<file path="config.mk">
export PLATFORM = ihp-sg13g2
export DESIGN_NAME = cpu_bus_write_fifo_flat
export DESIGN_NICKNAME = d
export VERILOG_FILES = /design/src/rtl/cpu_bus_write_fifo_if.sv /design/src/rtl/cpu_bus_write_fifo.sv /design/src/flat_wrapper.sv
export SDC_FILE = /design/constraint.sdc
export NUM_CORES = 1
export LEC_CHECK = 0
export BUFFER_PORTS_ARGS = -buffer_cell sg13g2_buf_1
export CELL_PAD_IN_SITES_DETAIL_PLACEMENT = 0
export CELL_PAD_IN_SITES_GLOBAL_PLACEMENT = 1
export CORE_UTILIZATION = 57
export CTS_CLUSTER_DIAMETER = 30
export DETAILED_ROUTE_END_ITERATION = 16
export GPL_TIMING_DRIVEN = 0
export HOLD_SLACK_MARGIN = 0.12
export PLACE_DENSITY = 0.95
export SLEW_MARGIN = 10
export SYNTH_ARGS = -nofsm -noshare
export SYNTH_HDL_FRONTEND = slang
export SYNTH_SLANG_ARGS = --single-unit
</file>
<file path="constraint.sdc">
create_clock -name BUS_CLK -period 4.21 [get_ports BUS_CLK]
set_input_delay 0.421 -clock BUS_CLK [delete_from_list [all_inputs] [get_ports BUS_CLK]]
set_output_delay 0.421 -clock BUS_CLK [all_outputs]
set_load 0.02 [all_outputs]
</file>
<file path="src/rtl/cpu_bus_write_fifo_if.sv">
// Bus bundle for cpu_bus_write_fifo: CPU write capture side and valid/ready drain side.
// The slave modport is the FIFO's view; master is the environment's view.
interface cpu_bus_write_fifo_if #(
    parameter int unsigned DEPTH = 16
);
    localparam int unsigned LW = $clog2(DEPTH) + 1;

    logic          EN;
    logic          WE;
    logic [1:0]    BRAM_SELECT;
    logic [13:0]   BRAM_ADDR;
    logic [15:0]   DATA_IN;
    logic          M_VALID;
    logic          M_READY;
    logic [1:0]    M_SELECT;
    logic [13:0]   M_ADDR;
    logic [15:0]   M_DATA;
    logic [LW-1:0] LEVEL;
    logic          OVERFLOW;
    logic          OVF_CLR;
    logic [7:0]    ERR_CNT;

    modport slave (
        input  EN, WE, BRAM_SELECT, BRAM_ADDR, DATA_IN, M_READY, OVF_CLR,
        output M_VALID, M_SELECT, M_ADDR, M_DATA, LEVEL, OVERFLOW, ERR_CNT
    );

    modport master (
        output EN, WE, BRAM_SELECT, BRAM_ADDR, DATA_IN, M_READY, OVF_CLR,
        input  M_VALID, M_SELECT, M_ADDR, M_DATA, LEVEL, OVERFLOW, ERR_CNT
    );
endinterface

</file>
<file path="src/rtl/cpu_bus_write_fifo.sv">
// Queues filtered CPU bus writes and drains them first-word-fall-through over valid/ready.
// Optional address range check on select 0 enabled by macro CPU_BUS_ADDR_RANGE_CHECK_EN.
module cpu_bus_write_fifo #(
    parameter int unsigned DEPTH       = 16,
    parameter logic [3:0]  SELECT_MASK = 4'b1111,
    parameter logic [13:0] CTL_LIMIT   = 14'h0100
) (
    input  logic                   BUS_CLK,
    input  logic                   RST_N,
    cpu_bus_write_fifo_if.slave    bus
);
    localparam int unsigned AW = $clog2(DEPTH);
    localparam int unsigned PW = AW + 1;
    localparam int unsigned LW = AW + 1;

    typedef struct packed {
        logic [1:0]  sel;
        logic [13:0] addr;
        logic [15:0] data;
    } wr_entry_t;

    typedef enum logic {ST_EMPTY = 1'b0, ST_VALID = 1'b1} state_t;

    state_t    state_q, state_d;
    wr_entry_t head_q, head_d;
    wr_entry_t mem_q [DEPTH];
    logic [PW-1:0] wr_q, wr_d, rd_q, rd_d;
    logic [LW-1:0] level_q, level_d;
    logic          ovf_q, ovf_d;
    logic [AW-1:0] rd_nidx;
    wr_entry_t in_entry;
    logic      wr_strobe, push_req, push, pop, full, ovf_set;

    assign in_entry  = '{sel: bus.BRAM_SELECT, addr: bus.BRAM_ADDR, data: bus.DATA_IN};
    assign wr_strobe = bus.EN & bus.WE & SELECT_MASK[bus.BRAM_SELECT];

`ifdef CPU_BUS_ADDR_RANGE_CHECK_EN
    logic       range_bad;
    logic [7:0] err_q;

    assign range_bad = (bus.BRAM_SELECT == 2'd0) && (bus.BRAM_ADDR >= CTL_LIMIT);
    assign push_req  = wr_strobe & ~range_bad;

    // Saturating count of writes rejected by the range check
    always_ff @(posedge BUS_CLK or negedge RST_N) begin
        if (!RST_N)                                  err_q <= 8'h00;
        else if (wr_strobe && range_bad && err_q != 8'hFF) err_q <= err_q + 8'(1);
    end
    assign bus.ERR_CNT = err_q;
`else
    logic unused_range;
    assign unused_range = ^CTL_LIMIT;
    assign push_req     = wr_strobe;
    assign bus.ERR_CNT  = 8'h00;
`endif

    // Full when pointers differ only in the wrap bit
    assign full    = (wr_q[AW] != rd_q[AW]) && (wr_q[AW-1:0] == rd_q[AW-1:0]);
    assign pop     = (state_q == ST_VALID) & bus.M_READY;
    assign push    = push_req & (~full | pop);
    assign ovf_set = push_req & full & ~pop;
    assign rd_nidx = rd_q[AW-1:0] + AW'(1);

    always_comb begin
        state_d = state_q;
        head_d  = head_q;
        wr_d    = wr_q;
        rd_d    = rd_q;
        level_d = level_q;
        ovf_d   = ovf_q;
        case (state_q)
            ST_EMPTY: begin
                if (push) begin
                    state_d = ST_VALID;
                    head_d  = in_entry;
                end
            end
            ST_VALID: begin
                if (pop) begin
                    if (level_q != LW'(1)) head_d  = mem_q[rd_nidx];
                    else if (push)         head_d  = in_entry;
                    else                   state_d = ST_EMPTY;
                end
            end
            default: state_d = ST_EMPTY;
        endcase
        if (push) wr_d = wr_q + PW'(1);
        if (pop)  rd_d = rd_q + PW'(1);
        if (push && !pop)      level_d = level_q + LW'(1);
        else if (pop && !push) level_d = level_q - LW'(1);
        if (bus.OVF_CLR) ovf_d = 1'b0;
        if (ovf_set)     ovf_d = 1'b1;
    end

    always_ff @(posedge BUS_CLK or negedge RST_N) begin
        if (!RST_N) begin
            state_q <= ST_EMPTY;
            head_q  <= '0;
            wr_q    <= '0;
            rd_q    <= '0;
            level_q <= '0;
            ovf_q   <= 1'b0;
        end else begin
            state_q <= state_d;
            head_q  <= head_d;
            wr_q    <= wr_d;
            rd_q    <= rd_d;
            level_q <= level_d;
            ovf_q   <= ovf_d;
        end
    end

    // Storage needs no reset: only slots between the pointers are ever read
    always_ff @(posedge BUS_CLK) begin
        if (push) mem_q[wr_q[AW-1:0]] <= in_entry;
    end

    assign bus.M_VALID  = (state_q == ST_VALID);
    assign bus.M_SELECT = head_q.sel;
    assign bus.M_ADDR   = head_q.addr;
    assign bus.M_DATA   = head_q.data;
    assign bus.LEVEL    = level_q;
    assign bus.OVERFLOW = ovf_q;
endmodule

</file>
<file path="src/flat_wrapper.sv">
// flat-port wrapper written by rule: the top's interface ports become plain ports
module cpu_bus_write_fifo_flat 
#(
    parameter int unsigned DEPTH       = 16,
    parameter logic [3:0]  SELECT_MASK = 4'b1111,
    parameter logic [13:0] CTL_LIMIT   = 14'h0100
)
  (BUS_CLK, RST_N, bus_EN, bus_WE, bus_BRAM_SELECT, bus_BRAM_ADDR, bus_DATA_IN, bus_M_READY, bus_OVF_CLR, bus_M_VALID, bus_M_SELECT, bus_M_ADDR, bus_M_DATA, bus_LEVEL, bus_OVERFLOW, bus_ERR_CNT);
  cpu_bus_write_fifo_if #(.DEPTH(DEPTH)) bus_i ();
  input  logic BUS_CLK;
  input  logic RST_N;
  input wire logic [$bits(bus_i.EN)-1:0] bus_EN;
  input wire logic [$bits(bus_i.WE)-1:0] bus_WE;
  input wire logic [$bits(bus_i.BRAM_SELECT)-1:0] bus_BRAM_SELECT;
  input wire logic [$bits(bus_i.BRAM_ADDR)-1:0] bus_BRAM_ADDR;
  input wire logic [$bits(bus_i.DATA_IN)-1:0] bus_DATA_IN;
  input wire logic [$bits(bus_i.M_READY)-1:0] bus_M_READY;
  input wire logic [$bits(bus_i.OVF_CLR)-1:0] bus_OVF_CLR;
  output wire logic [$bits(bus_i.M_VALID)-1:0] bus_M_VALID;
  output wire logic [$bits(bus_i.M_SELECT)-1:0] bus_M_SELECT;
  output wire logic [$bits(bus_i.M_ADDR)-1:0] bus_M_ADDR;
  output wire logic [$bits(bus_i.M_DATA)-1:0] bus_M_DATA;
  output wire logic [$bits(bus_i.LEVEL)-1:0] bus_LEVEL;
  output wire logic [$bits(bus_i.OVERFLOW)-1:0] bus_OVERFLOW;
  output wire logic [$bits(bus_i.ERR_CNT)-1:0] bus_ERR_CNT;
  assign bus_i.EN = bus_EN;
  assign bus_i.WE = bus_WE;
  assign bus_i.BRAM_SELECT = bus_BRAM_SELECT;
  assign bus_i.BRAM_ADDR = bus_BRAM_ADDR;
  assign bus_i.DATA_IN = bus_DATA_IN;
  assign bus_i.M_READY = bus_M_READY;
  assign bus_i.OVF_CLR = bus_OVF_CLR;
  assign bus_M_VALID = bus_i.M_VALID;
  assign bus_M_SELECT = bus_i.M_SELECT;
  assign bus_M_ADDR = bus_i.M_ADDR;
  assign bus_M_DATA = bus_i.M_DATA;
  assign bus_LEVEL = bus_i.LEVEL;
  assign bus_OVERFLOW = bus_i.OVERFLOW;
  assign bus_ERR_CNT = bus_i.ERR_CNT;
  cpu_bus_write_fifo #(.DEPTH(DEPTH), .SELECT_MASK(SELECT_MASK), .CTL_LIMIT(CTL_LIMIT)) u_core (.BUS_CLK(BUS_CLK), .RST_N(RST_N), .bus(bus_i));
endmodule
</file>
# After elaboration in Yosys (flattened, before gate mapping)
# Memory sizes are Yosys's and may differ from the RTL's.
# Cells that the tools add are included.
# totals
regBits	49
latch_bits	0
ram_bits	512
rom_bits	0
input_bits	38
word_cells	51
mem_count	1
# op_classes
addsub	5
multipliers	0
div_mod_pow	0
order_cmp	1
n_eq_ne	4
shift	0
n_mux	15
n_bitwise	10
n_reduce_logical	7
# mem_list
memory	depth	width	read_ports	rd_ports_with_merged_regs	write_ports	line	text
u_core.mem_q	16	32	1	0	1	cpu_bus_write_fifo.sv:26	wr_entry_t mem_q [DEPTH];
# op_table
cell	n
$mux 32	3
$pmux 32 s2	1
$add 5x1->5 const B	3
$mux 5	2
$mux 1	7
$and 1x1->1	6
$ne 5x1->1 const B	1
$sub 5x1->5 const B	1
$add 4x1->4 const B	1
$eq 4x4->1	1
$reduce_bool 2->1	2
$logic_and 1x1->1	3
$lt 2x3->1 const B	1
$not 1->1	3
$bmux 1 s2	1
$logic_not 1->1	2
$ne 2x2->1 const B	1
$pmux 1 s2	1
$ne 1x1->1	1
$or 1x1->1	1

# Depth between registers and ports, before layout
# Gate-level depths: netlist of the first run.
# depth
depth_word	9
depth_mapped	11
ltp_nobuf	6

# Worst setup path after synthesis of the first run
# Ideal clock, no wire load.
# synth_timing
path_kind	input port to flip-flop
startpoint	input bus_M_READY
endpoint	memory u_core.mem_q[13][10] (netlist bit)
arrival_ps	1480
setup_slack_ps	2608
path_stages	11
path_buffers	5
cell_sequence	nand2_1 buf_4 and2_1 buf_4 a21oi_2 and3_1 buf_8 and2_2 buf_16 buf_16 mux2_1
# synth_via
elab_chain_cells	5
# synth_rtl
element	line	text
start, declared	flat_wrapper.sv:17	input wire logic [$bits(bus_i.M_READY)-1:0] bus_M_READY;
$and 1x1->1	cpu_bus_write_fifo.sv:59	assign pop = (state_q == ST_VALID) & bus.M_READY;
$or 1x1->1	cpu_bus_write_fifo.sv:60	assign push = push_req & (~full | pop);
$and 1x1->1	cpu_bus_write_fifo.sv:60	
$mux 1	cpu_bus_write_fifo.sv:115	if (push) mem_q[wr_q[AW-1:0]] <= in_entry;
$mux 1 (implied by the code)	cpu_bus_write_fifo.sv:115	
end, declared	cpu_bus_write_fifo.sv:26	
# Every way passes these cells.

# Worst setup path in the final report of the first run
# layout_timing
startpoint	register u_core.rd_q[1]
endpoint	register u_core.head_q, in the netlist u_core.bus.M_ADDR[6]
# layout_via
elab_chain_cells	9
# layout_rtl
element	line	text
start, declared	cpu_bus_write_fifo.sv:27	logic [PW-1:0] wr_q, wr_d, rd_q, rd_d;
start signal, assigned	cpu_bus_write_fifo.sv:107	rd_q <= rd_d;
branches (longest 8 deep; another with $mem_v2 16x32)	n/a	
$pmux 32 s2 *	cpu_bus_write_fifo.sv:71	case (state_q)
end signal, assigned	cpu_bus_write_fifo.sv:98	head_q <= '0;
end signal, assigned	cpu_bus_write_fifo.sv:105	head_q <= head_d;
end, declared	cpu_bus_write_fifo.sv:25	wr_entry_t head_q, head_d;
# Every way passes the cells marked *. The select of a mux whose other input is x is not followed.
# A chain may end at the register's enable or synchronous reset.

==> impl_results.md, run 1 <==
* DP Cell Count at 2573
* CP startpoint kind: flop
* H-Tree Depth at 5
* Predominant post-synthesis flop cell: dfrbpq_1
* Clock latency on the worst-skew pair at 0.40 ns
* FF-to-FF path depth at 14
* Drc violations at 0
* Sw frac at 23.95%
* Synth top area share at 56.97%
* Area of the multi-input gates at 17570 µm²
* Hold path depth at 2
* # rows at 76
* Final worst path period share at 79.59%
* CTS tree: done
* Max-fanout violation count at 1
* Synth top cells by count: dfrbpq_1 (561), mux2_1 (524), mux4_1 (110), nand2_1 (110), buf_1 (92)
* Port Buffers at 44
* Outcome: finished with violations
* Main area contributors after synthesis: dfrbpq_1 (57%), mux2_1 (20%), mux4_1 (8.7%)
* CORE AREA at 83430 µm²
* Reg area at 27480 µm²
* Initial antenna violation count at 1
* Cell Pwr Density at 447.1 nW/µm²
* Fin cells at 2880
* CTS sink count at 561
* CTS resizes at 0
* Vias in the first global route at 18.86k
* Post-layout net count at 2806
* Arr. time, crit path at 3.62 ns
* Register area share after synthesis at 56.97%
* Cell taking the most area after synthesis: dfrbpq_1
* Mean Syn Cell Area at 25.92 µm²
* Ports at 85
* Final Power at 28.56 mW
* Initial DRT Pass Iterations at 5
* Max_cap viols at 0
* Final hold vios at 0
* Crit path required time at 4.48 ns
* Setup_tns at 0 ns
* Ratio of cells with drive above 1 in the final layout at 13.99%
* Largest net degree at the start of global routing at 17
* Max-slew violation count at 0
* Post-route ant nets at 0
* Post-detail-place hpwl at 92300 µm
* Total track usage at 15.65%
* Hold path start: bus_OVF_CLR
* First-pass GRT wire length at 177900 µm
* Static Leakage at 1896 nW
* Final Skew at 0.007584 ns
* Peak supply drop at 21430 µV
* Post-layout worst setup margin at 0.8593 ns
* Area Growth Syn to Fin at 32.41%
* DR vias/cell at 6.549
* Comb pwr share at 23.9%
* GR Overflow Total at 0
* WS Path Type: reg2reg
* Max Clk Rate at 0.2984 GHz
* Count leader, synth: dfrbpq_1
* Post-CTS setup buffer count at 0
* Worst-Margin Slew at 0.7355 ns
* Chip height at 325.9 µm
* CP endpoint kind: flop
* Initial core utilization at 57.83%
* Post-layout min period at 3.351 ns
* Worst r2r dst: u_core.bus.M_ADDR[6]$_DFFE_PN0P_
* Routed wire per std cell at 44.72 µm
* Num CTS Buffers at 193
* Failing checks: fanout limit
* Number of fill cells at 2820
* Die width at 325.9 µm
* Worst R2R Start: u_core.rd_q[1]$_DFFE_PN0P_
* P_int at 21.72 mW
* Inserted Diodes at 0
* Class of the worst hold path: in2reg
* Clk pwr share at 36.0%
* Post-CTS Hold Fix Bufs at 0
* Cells after Synth at 1861
* Final Setup Violations at 0
* Post-Syn Area at 48240 µm²
* Setup repair after global routing missed its margin: false
* Setup slack, reg-to-reg at 0.86 ns
* Seq pwr share at 40.1%
* Yosys warnings at 1
* First-iteration detailed-routing DRC count at 1569
* Tapcell count at 0
* Critical path peak fanout at 8
* Hold EP: u_core.bus.OVERFLOW$_DFFE_PN0P_
* Clock slew at reported path FFs at 0.02 ns
* Max-slew headroom at 70.67%
* #FFs+latches synth at 561
* Die area at 106200 µm²
* Switching pwr at 6.842 mW
* Post-synthesis cell type count at 37
* CTS Buffer Depth at 4
* Vias post-DR at 18.86k
* Pre-CTS WS at 1.052 ns
* WL final at 128800 µm
* Root Driver: buf_16
* Routability cong. at 0.4801
## cells by family after synthesis
| group | share of synthesized area, % |
|---|---|
| muxes | 28.40 |
| and+or+nand+nor | 3.577 |
| other | 0.03009 |
| xor gates and xnor gates | 0.6920 |
| AOI/OAI and AO/OA | 3.746 |
| buffers and inverters | 6.593 |
| DFF | 56.97 |
## state kept, by name, indices dropped and copies added (netlist names)
name / flops
u_core.mem_q: 512
u_core.bus.M_DATA: 16
u_core.bus.M_ADDR: 14
u_core.bus.LEVEL: 5
u_core.rd_q: 5
u_core.wr_q: 5
u_core.bus.M_SELECT: 2
u_core.bus.M_VALID: 1
u_core.bus.OVERFLOW: 1
## power groups by stage
stage	Combinational (mW)	Sequential, mW	Clock, mW
2_1_floorplan	4.58	11.2	0
3_5_place_dp	6.53	11.4	0
3_3_place_gp	6.05	11.3	0
6_report	6.83	11.4	10.3
4_1_cts	6.67	11.4	10.2
5_1_grt	7.11	11.6	10.5
## worst max path at each step
stage | to | slack, ns | depth (start not counted) | start
after global routing | u_core.bus.M_ADDR[6]$_DFFE_PN0P_ | 0.79 | 14 | u_core.rd_q[1]$_DFFE_PN0P_
after global placement | u_core.bus.M_DATA[11]$_DFFE_PN0P_ | 1.93 | 1 | RST_N
final | u_core.bus.M_ADDR[6]$_DFFE_PN0P_ | 0.86 | 14 | u_core.rd_q[1]$_DFFE_PN0P_
after detailed placement | u_core.bus.M_ADDR[6]$_DFFE_PN0P_ | 1.05 | 14 | u_core.rd_q[1]$_DFFE_PN0P_
after CTS | u_core.bus.M_ADDR[6]$_DFFE_PN0P_ | 1.03 | 14 | u_core.rd_q[0]$_DFFE_PN0P_
after floorplan | u_core.mem_q[13][10]$_DFFE_PP_ | 2.61 | 11 | bus_M_READY
## cells in the final DEF (no fill, tap or decap), types with 4 or more instances in the layout
master	Yosys	routed
tiehi	1	512
buf_1	92	286
a22oi_1	41	41
dfrbpq_1	561	561
and2_1	9	9
inv_1	33	77
nand2_1	110	110
nand2b_1	5	5
inv_4	0	7
o21ai_1	76	76
xnor2_1	16	16
mux4_1	110	110
tielo	1	8
nand3_1	30	30
nor2_1	23	23
buf_4	41	41
buf_8	51	69
mux2_1	524	524
a221oi_1	16	16
buf_2	34	34
xor2_1	7	7
nand4_1	9	9
nor3_1	4	4
a21oi_1	33	33
buf_16	5	215
a21o_1	10	10
inv_2	0	28
## stage by stage
step	util, %	hold WS (ns)	cell area, µm²
2_1_floorplan	-	0.2614	52000
3_3_place_gp	62.72	0.2718	52320
3_5_place_dp	64.02	0.2761	53410
4_1_cts	76.57	0.1337	63880
5_1_grt	76.57	0.1349	63880
6_report	76.57	0.1840	63880
## critical path, stage by stage (launching register included)
cell and delay (ns):
dfrbpq_1 0.17, buf_4 0.13, and2_1 0.10, buf_2 0.10
buf_1 0.27, xnor2_1 0.16, buf_4 0.16, buf_1 0.39
buf_8 0.19, buf_1 0.33, buf_4 0.25, buf_1 0.45
mux2_1 0.26, a22oi_1 0.12, nand3_1 0.12
## cell type report
type | count | area share, %
sequential | 561 | 43.02
multi-input combinational | 1042 | 27.50
clock buffer | 228 | 15.58
tie | 520 | 5.908
buffer | 223 | 4.698
timing repair buffer | 194 | 2.204
clock inverter | 79 | 0.8123
inverter | 33 | 0.2812
## per-layer routing
| layer | track usage [%] | up-vias | wire length (µm) |
|---|---|---|---|
| Metal1 | - | 8729 | - |
| Metal2 | 36.47 | 9035 | 61120 |
| Metal3 | 25.33 | 1029 | 57410 |
| Metal4 | 1.924 | 68 | 9587 |
| Metal5 | 0.09979 | - | 660 |
(Power assumes the default switching activity.)
==> run 2, diff against run 1 <==
- ABC_AREA: default -> 1
- CORE_UTILIZATION: 57 -> 46
- PLACE_DENSITY: 0.95 -> 0.89
- clock period: 4.21 -> 2.8 ns (I/O delays scaled with it)
==> impl_results.md, run 2 <==
* Outcome: finished with violations
* Failing checks: fanout limit
* Register area share after synthesis at 55.56% (-1.4 points)
* Post-synthesis cell type count at 27 (-27%)
* Cell taking the most area after synthesis: dfrbpq_1
* Predominant post-synthesis flop cell: dfrbpq_1
* Post-layout net count at 3857 (+37%)
* Synth top area share at 55.56% (-1.4 points)
* Class of the worst hold path: in2reg
* Largest net degree at the start of global routing at 17 (unchanged)
* Setup_tns at 0 ns (unchanged)
* Clock slew at reported path FFs at 0.02 ns (about the same)
* Arr. time, crit path at 2.96 ns (-0.66 ns)
* Max-fanout violation count at 1 (unchanged)
* Ports at 85 (unchanged)
* Max reg flops at 512 (unchanged)
* Peak supply drop at 21440 µV (about the same)
* Post-layout worst setup margin at 0.1186 ns (-0.7407 ns)
* Main area contributors after synthesis: dfrbpq_1 (56%), o21ai_1 (10%), nand2_1 (10%)
* Final hold vios at 0 (unchanged)
* Area of the multi-input gates at 15920 µm² (-9.4%)
* Clock latency on the worst-skew pair at 0.41 ns (about the same)
* Seq pwr share at 39.2% (-0.9 points)
* Final Setup Violations at 0 (unchanged)
* H-Tree Depth at 5 (unchanged)
* Commonest non-fill, non-tap cell in the layout: nand2_1
* Number of fill cells at 5145 (+82%)
* Worst hold slack at 0.1702 ns (-0.01383 ns)
* CORE AREA at 106400 µm² (+28%)
* Cell Pwr Density at 643.5 nW/µm² (+44%)
* #FFs+latches synth at 561 (unchanged)
* Clk pwr share at 36.4% (+0.4 points)
* Root Driver: buf_16
* Initial DRT Pass Iterations at 5 (unchanged)
* Yosys warnings at 1 (unchanged)
* Max-slew headroom at 74.81% (+4.1 points)
* Routed wire per std cell at 41.36 µm (-7.5%)
* Static Leakage at 3108 nW (+64%)
* DR vias/cell at 6.546 (about the same)
* Reg area at 27480 µm² (unchanged)
* Max Clk Rate at 0.3729 GHz (+25%)
* Max_cap viols at 0 (unchanged)
* Routability cong. at 0.4884 (+1.7%)
* Ratio of cells with drive above 1 in the final layout at 13.10% (-0.90 points)
* Final Power at 42.64 mW (+49%)
* GR Overflow Total at 0 (unchanged)
* First-iteration detailed-routing DRC count at 2529 (+61%)
* Max-slew violation count at 0 (unchanged)
* Num CTS Buffers at 202 (+4.7%)
* Final worst path period share at 95.76% (+16 points)
* Vias in the first global route at 24.10k (+28%)
* Final Skew at 0.01330 ns (+0.005717 ns)
* Port Buffers at 76 (+73%)
* # rows at 86 (+13%)
* Initial antenna violation count at 0 (-1)
* DP Cell Count at 3605 (+40%)
* Chip height at 362.9 µm (+11%)
* CTS Buffer Depth at 4 (unchanged)
* Count leader, synth: nand2_1
* Comb pwr share at 24.5% (+0.6 points)
* Area Growth Syn to Fin at 33.94%
* Initial core utilization at 46.49% (-11 points)
* Vias post-DR at 25.74k (+36%)
* Cells after Synth at 2768 (+49%)
* CP startpoint kind: flop
* Most frequent cells in the layout: nand2_1 (703), o21ai_1 (565), dfrbpq_1 (561), tiehi (512), buf_1 (368)
* Critical path peak fanout at 8 (unchanged)
* CTS sink count at 561 (unchanged)
* Mean Syn Cell Area at 17.87 µm² (-31%)
* Inserted Diodes at 0 (unchanged)
* Post-CTS setup buffer count at 0 (unchanged)
* Fin cells at 3932 (+37%)
* Drc violations at 0 (unchanged)
* Crit path required time at 3.08 ns (-1.40 ns)
* Total track usage at 15.82% (+0.17 points)
* Setup repair after global routing missed its margin: false
* First-pass GRT wire length at 221300 µm (+24%)
* Sw frac at 29.21% (+5.3 points)
* Post-detail-place hpwl at 122500 µm (+33%)
* Die area at 131700 µm² (+24%)
* WL final at 162600 µm (+26%)
* Switching pwr at 12.46 mW (+82%)
* Pre-CTS WS at -0.1652 ns (-1.217 ns)
* WS Path Type: reg2reg
* Post-route ant nets at 0 (unchanged)
* CTS tree: done
* Synth top cells by count: nand2_1 (703), o21ai_1 (565), dfrbpq_1 (561)
* Die width at 362.9 µm (+11%)
* P_int at 30.18 mW (+39%)
* Worst-Margin Slew at 0.6315 ns (-0.1040 ns)
* CP endpoint kind: flop
* Tapcell count at 0 (unchanged)
* Post-Syn Area at 49470 µm² (+2.5%)
* Post-layout min period at 2.681 ns (-0.6693 ns)
## run 2: area by class of cell
class	instances	area share, %
buffer	258	8.316
tie	520	5.696
sequential	561	41.48
clock inverter	89	0.8790
inverter	94	0.8270
multi-input combinational	1853	24.02
clock buffer	228	15.02
timing repair buffer	329	3.768
## run 2: final timing paths
check | slack (ns) | from | depth (start not counted) | endpoint
min in group asynchronous | 0.32 | RST_N | 2 | u_core.bus.M_SELECT[1]$_DFFE_PN0P_
worst min register to register | 0.28 | u_core.mem_q[11][30]$_DFFE_PP_ | 2 | u_core.mem_q[11][30]$_DFFE_PP_
worst max register to register | 0.12 | u_core.rd_q[1]$_DFFE_PN0P_ | 15 | u_core.bus.M_DATA[5]$_DFFE_PN0P_
worst min-delay path | 0.17 | bus_BRAM_SELECT[0] | 5 | u_core.bus.M_SELECT[0]$_DFFE_PN0P_
max in group asynchronous | 1.46 | RST_N | 5 | u_core.bus.LEVEL[2]$_DFFE_PN0P_
worst max-delay path | 0.12 | u_core.rd_q[1]$_DFFE_PN0P_ | 15 | u_core.bus.M_DATA[5]$_DFFE_PN0P_
## run 2: cell families after synthesis
| group | after synthesis | share of synthesized area (%) |
|---|---|---|
| and+or+nand+nor | 1028 | 16.19 |
| other | 2 | 0.02934 |
| DFF | 561 | 55.56 |
| AOI/OAI and AO/OA | 813 | 15.61 |
| buffers and inverters | 352 | 12.25 |
| xor gates and xnor gates | 12 | 0.3521 |
## run 2: layer usage
layer / wire, µm / vias to the layer above / GRT usage, %
Metal5: 2551 / - / 0.5421
Metal4: 19310 / 157 / 3.189
Metal3: 71290 / 1801 / 25.14
Metal2: 69480 / 12200 / 35.61
Metal1: - / 11590 / -
## run 2: through the flow
| stage | area [µm²] | utilization (%) |
|---|---|---|
| global route | 66260 | 62.26 |
| floorplan | 53230 | - |
| global placement | 53780 | 50.54 |
| CTS | 66240 | 62.25 |
| detailed placement | 55550 | 52.20 |
| finish | 66260 | 62.26 |
## run 2: repair_timing
action                     4_1_cts  5_1_grt
hold endpoints to repair         9        0
pin swaps                        0        0
hold buffers                    10        0
resized for setup                1        9
setup endpoints to repair        6      116
## run 2: worst max-delay path: stages, from the launching register on
cell	delay, ns
dfrbpq_1	0.17
buf_8	0.09
nand2_2	0.05
buf_4	0.12
buf_1	0.40
inv_2	0.12
buf_4	0.11
buf_1	0.14
buf_2	0.16
buf_1	0.31
a22oi_1	0.15
nand3_1	0.27
nand3_1	0.15
nand3_1	0.16
nand2_1	0.08
nand2_1	0.05
## run 2: power groups by stage
stage,clock (mW),combinational (mW),sequential [mW]
after detailed placement,0,9.99,16.7
after floorplan,0,5.29,16.5
final,15.5,10.4,16.7
after global routing,15.8,11.0,16.9
after global placement,0,9.07,16.6
after CTS,15.4,10.1,16.7
==> run 3, diff against run 2 <==
- CORE_UTILIZATION: 46 -> 30
- PLACE_DENSITY: 0.89 -> 0.65
- SLEW_MARGIN: 10 -> 15
==> impl_results.md, run 3 (synthesis results as in run 2) <==
* Outcome: finished with violations
* Failing checks: fanout limit
* Die area at 194600 µm² (+48%)
* Ratio of cells with drive above 1 in the final layout at 14.35% (+1.3 points)
* Vias in the first global route at 24.22k (+0.51%)
* Final hold vios at 0 (unchanged)
* Chip height at 441.1 µm (+22%)
* Final worst path period share at 95.74% (about the same)
* Area Growth Syn to Fin at 38.14%
* Routed length on Metal2 at 78700 µm (+13%)
* CTS tree: done
* Largest net degree at the start of global routing at 17 (unchanged)
* Metal4 wire length at 13720 µm (-29%)
* Worst hold slack at 0.1878 ns (+0.01763 ns)
* Post-layout net count at 3904 (+1.2%)
* DR vias/cell at 6.169 (-5.8%)
* Port Buffers at 76 (unchanged)
* Root Driver: buf_16
* First-iteration detailed-routing DRC count at 2095 (-17%)
* Most frequent cells in the layout: nand2_1 (703), o21ai_1 (565), dfrbpq_1 (561), tiehi (512), buf_1 (358)
* CP startpoint kind: input pin
* Arr. time, crit path at 2.98 ns (+0.02 ns)
* Peak supply drop at 22130 µV (+3.2%)
* Worst-path cell chain: dlygate4sd3_1 > buf_1 > nand2_2 > buf_8 > buf_1 > nand2_2 > nor2_1 > nand3_1 > buf_4 > nand2_2 > buf_8 > buf_1 > nand2_2 > o21ai_1 > buf_8 > buf_2 > buf_4 > buf_1 > nor2_1 > nand2_1 > nand2_1
* GR Overflow Total at 0 (unchanged)
* Max-slew headroom at 73.56% (-1.3 points)
* Routed wire per std cell at 44.02 µm (+6.4%)
* Number of fill cells at 9900 (+92%)
* WS Path Type: in2reg
* Max reg flops at 512 (unchanged)
* WL final at 176400 µm (+8.5%)
* Drc violations at 0 (unchanged)
* Setup repair after global routing missed its margin: false
* Critical path peak fanout at 8 (unchanged)
* Worst Path Buf+Inv at 11 (+3)
* Num CTS Buffers at 233 (+15%)
* CP endpoint kind: flop
* Core Util, Final at 41.66% (-21 points)
* Post-detail-place hpwl at 135300 µm (+10%)
* Largest stage delay on the critical path at 0.36 ns (-0.04 ns)
* Metal3 wire length at 83060 µm (+17%)
* Max-slew violation count at 0 (unchanged)
* # rows at 107 (+24%)
* Initial core utilization at 30.16% (-16 points)
* H-Tree Depth at 5 (unchanged)
* Routability cong. at 0.4698 (-3.8%)
* First-pass GRT wire length at 235600 µm (+6.5%)
* Final Skew at 0.01031 ns (-0.002990 ns)
* Max_cap viols at 0 (unchanged)
* Clock latency on the worst-skew pair at 0.42 ns (about the same)
* Total track usage at 11.60% (-4.2 points)
* Final Setup Violations at 0 (unchanged)
* Post-layout min period at 2.681 ns (-0.0007170 ns)
* Ports at 85 (unchanged)
* Tapcell count at 0 (unchanged)
* Slowest-stage cell, CP: dlygate4sd3_1
* Worst-Margin Slew at 0.6629 ns (+0.03139 ns)
* Inserted Diodes at 0 (unchanged)
* Initial DRT Pass Iterations at 5 (unchanged)
* Cell Pwr Density at 662.0 nW/µm² (+2.9%)
* Clock slew at reported path FFs at 0.02 ns (about the same)
* Post-CTS setup buffer count at 0 (unchanged)
* Post-route ant nets at 0 (unchanged)
* Max-fanout violation count at 1 (unchanged)
* Class of the worst hold path: in2reg
* Crit path required time at 3.10 ns (+0.02 ns)
* CTS Buffer Depth at 4 (unchanged)
* Initial antenna violation count at 4 (+4)
* CORE AREA at 164000 µm² (+54%)
* CP top delay family: buffers and inverters
* Static Leakage at 6555 nW (+110%)
* Vias post-DR at 24.72k (-4.0%)
* Max Clk Rate at 0.3730 GHz (about the same)
* Commonest non-fill, non-tap cell in the layout: nand2_1
* CTS sink count at 561 (unchanged)
* Die width at 441.1 µm (+22%)
-- run 3: cell type report --
type,instances,area (µm²),share of cell area [%]
flip-flops and latches,561,27480,40.22
multi-input cells,1853,15920,23.29
clock buffers,268,11610,16.99
plain buffers,258,5510,8.063
tie cells,520,3774,5.523
repair buffers,345,2776,4.062
clock inverters,108,718.5,1.051
inverters,94,547.9,0.8018
-- run 3: layer usage --
layer	track usage (%)	vias up	share of wire, %
Metal4	1.249	59	7.8
Metal3	19.79	1057	47
Metal2	25.84	11870	45
Metal1	-	11730	-
Metal5	0.09571	-	0.52
-- run 3: timing repair --
| action | CTS | global route |
|---|---|---|
| resized for setup | 5 | 15 |
| endpoints found under the hold margin | 30 | 0 |
| hold buffers | 26 | 0 |
| setup endpoints to repair | 64 | 121 |
-- run 3: path summary, 6_finish.rpt --
kind                                           startpoint                                  to  slack [ns]  depth (start not counted)
max                                           bus_M_READY    u_core.bus.M_DATA[4]$_DFFE_PN0P_        0.12                         21
min                                       bus_DATA_IN[11]   u_core.bus.M_DATA[11]$_DFFE_PN0P_        0.19                          5
max reg2reg                    u_core.rd_q[1]$_DFFE_PN0P_  u_core.bus.M_SELECT[1]$_DFFE_PN0P_        0.15                         15
min reg2reg                u_core.mem_q[15][11]$_DFFE_PP_      u_core.mem_q[15][11]$_DFFE_PP_        0.28                          2
max in group asynchronous                           RST_N   u_core.bus.M_DATA[10]$_DFFE_PN0P_        1.75                          4
min in group asynchronous                           RST_N          u_core.wr_q[0]$_DFFE_PN0P_        0.74                          3
-- run 3: where the power goes --
| group | switching, mW | total [mW] | internal, mW |
|---|---|---|---|
| clock network | 4.51 | 17.9 | 13.4 |
| registers | 1.14 | 16.7 | 15.5 |
| logic | 7.47 | 10.7 | 3.21 |
| total | 13.1 | 45.2 | 32.1 |
-- run 3: worst reg2reg max path, delay by kind of cell, from the launching register on --
kind / cells / stage delay (ns)
buffers and inverters: 8 / 1.51
AOI/OAI and AO/OA: 1 / 0.14
and+or+nand+nor: 6 / 0.70
DFF: 1 / 0.18
-- run 3: metrics by stage --
step | setup WS, ns | instances | total power, mW | area (µm²) | setup TNS (ns)
2_1_floorplan | 1.412 | 3286 | 21.76 | 53230 | 0
3_3_place_gp | 0.5424 | 3362 | 26.26 | 53780 | 0
3_5_place_dp | -0.2483 | 3605 | 27.18 | 55550 | -20.74
4_1_cts | 0.05464 | 4007 | 45.05 | 68310 | 0
5_1_grt | 0.007331 | 4007 | 46.73 | 68340 | 0
6_report | 0.1193 | 4007 | 45.24 | 68340 | 0
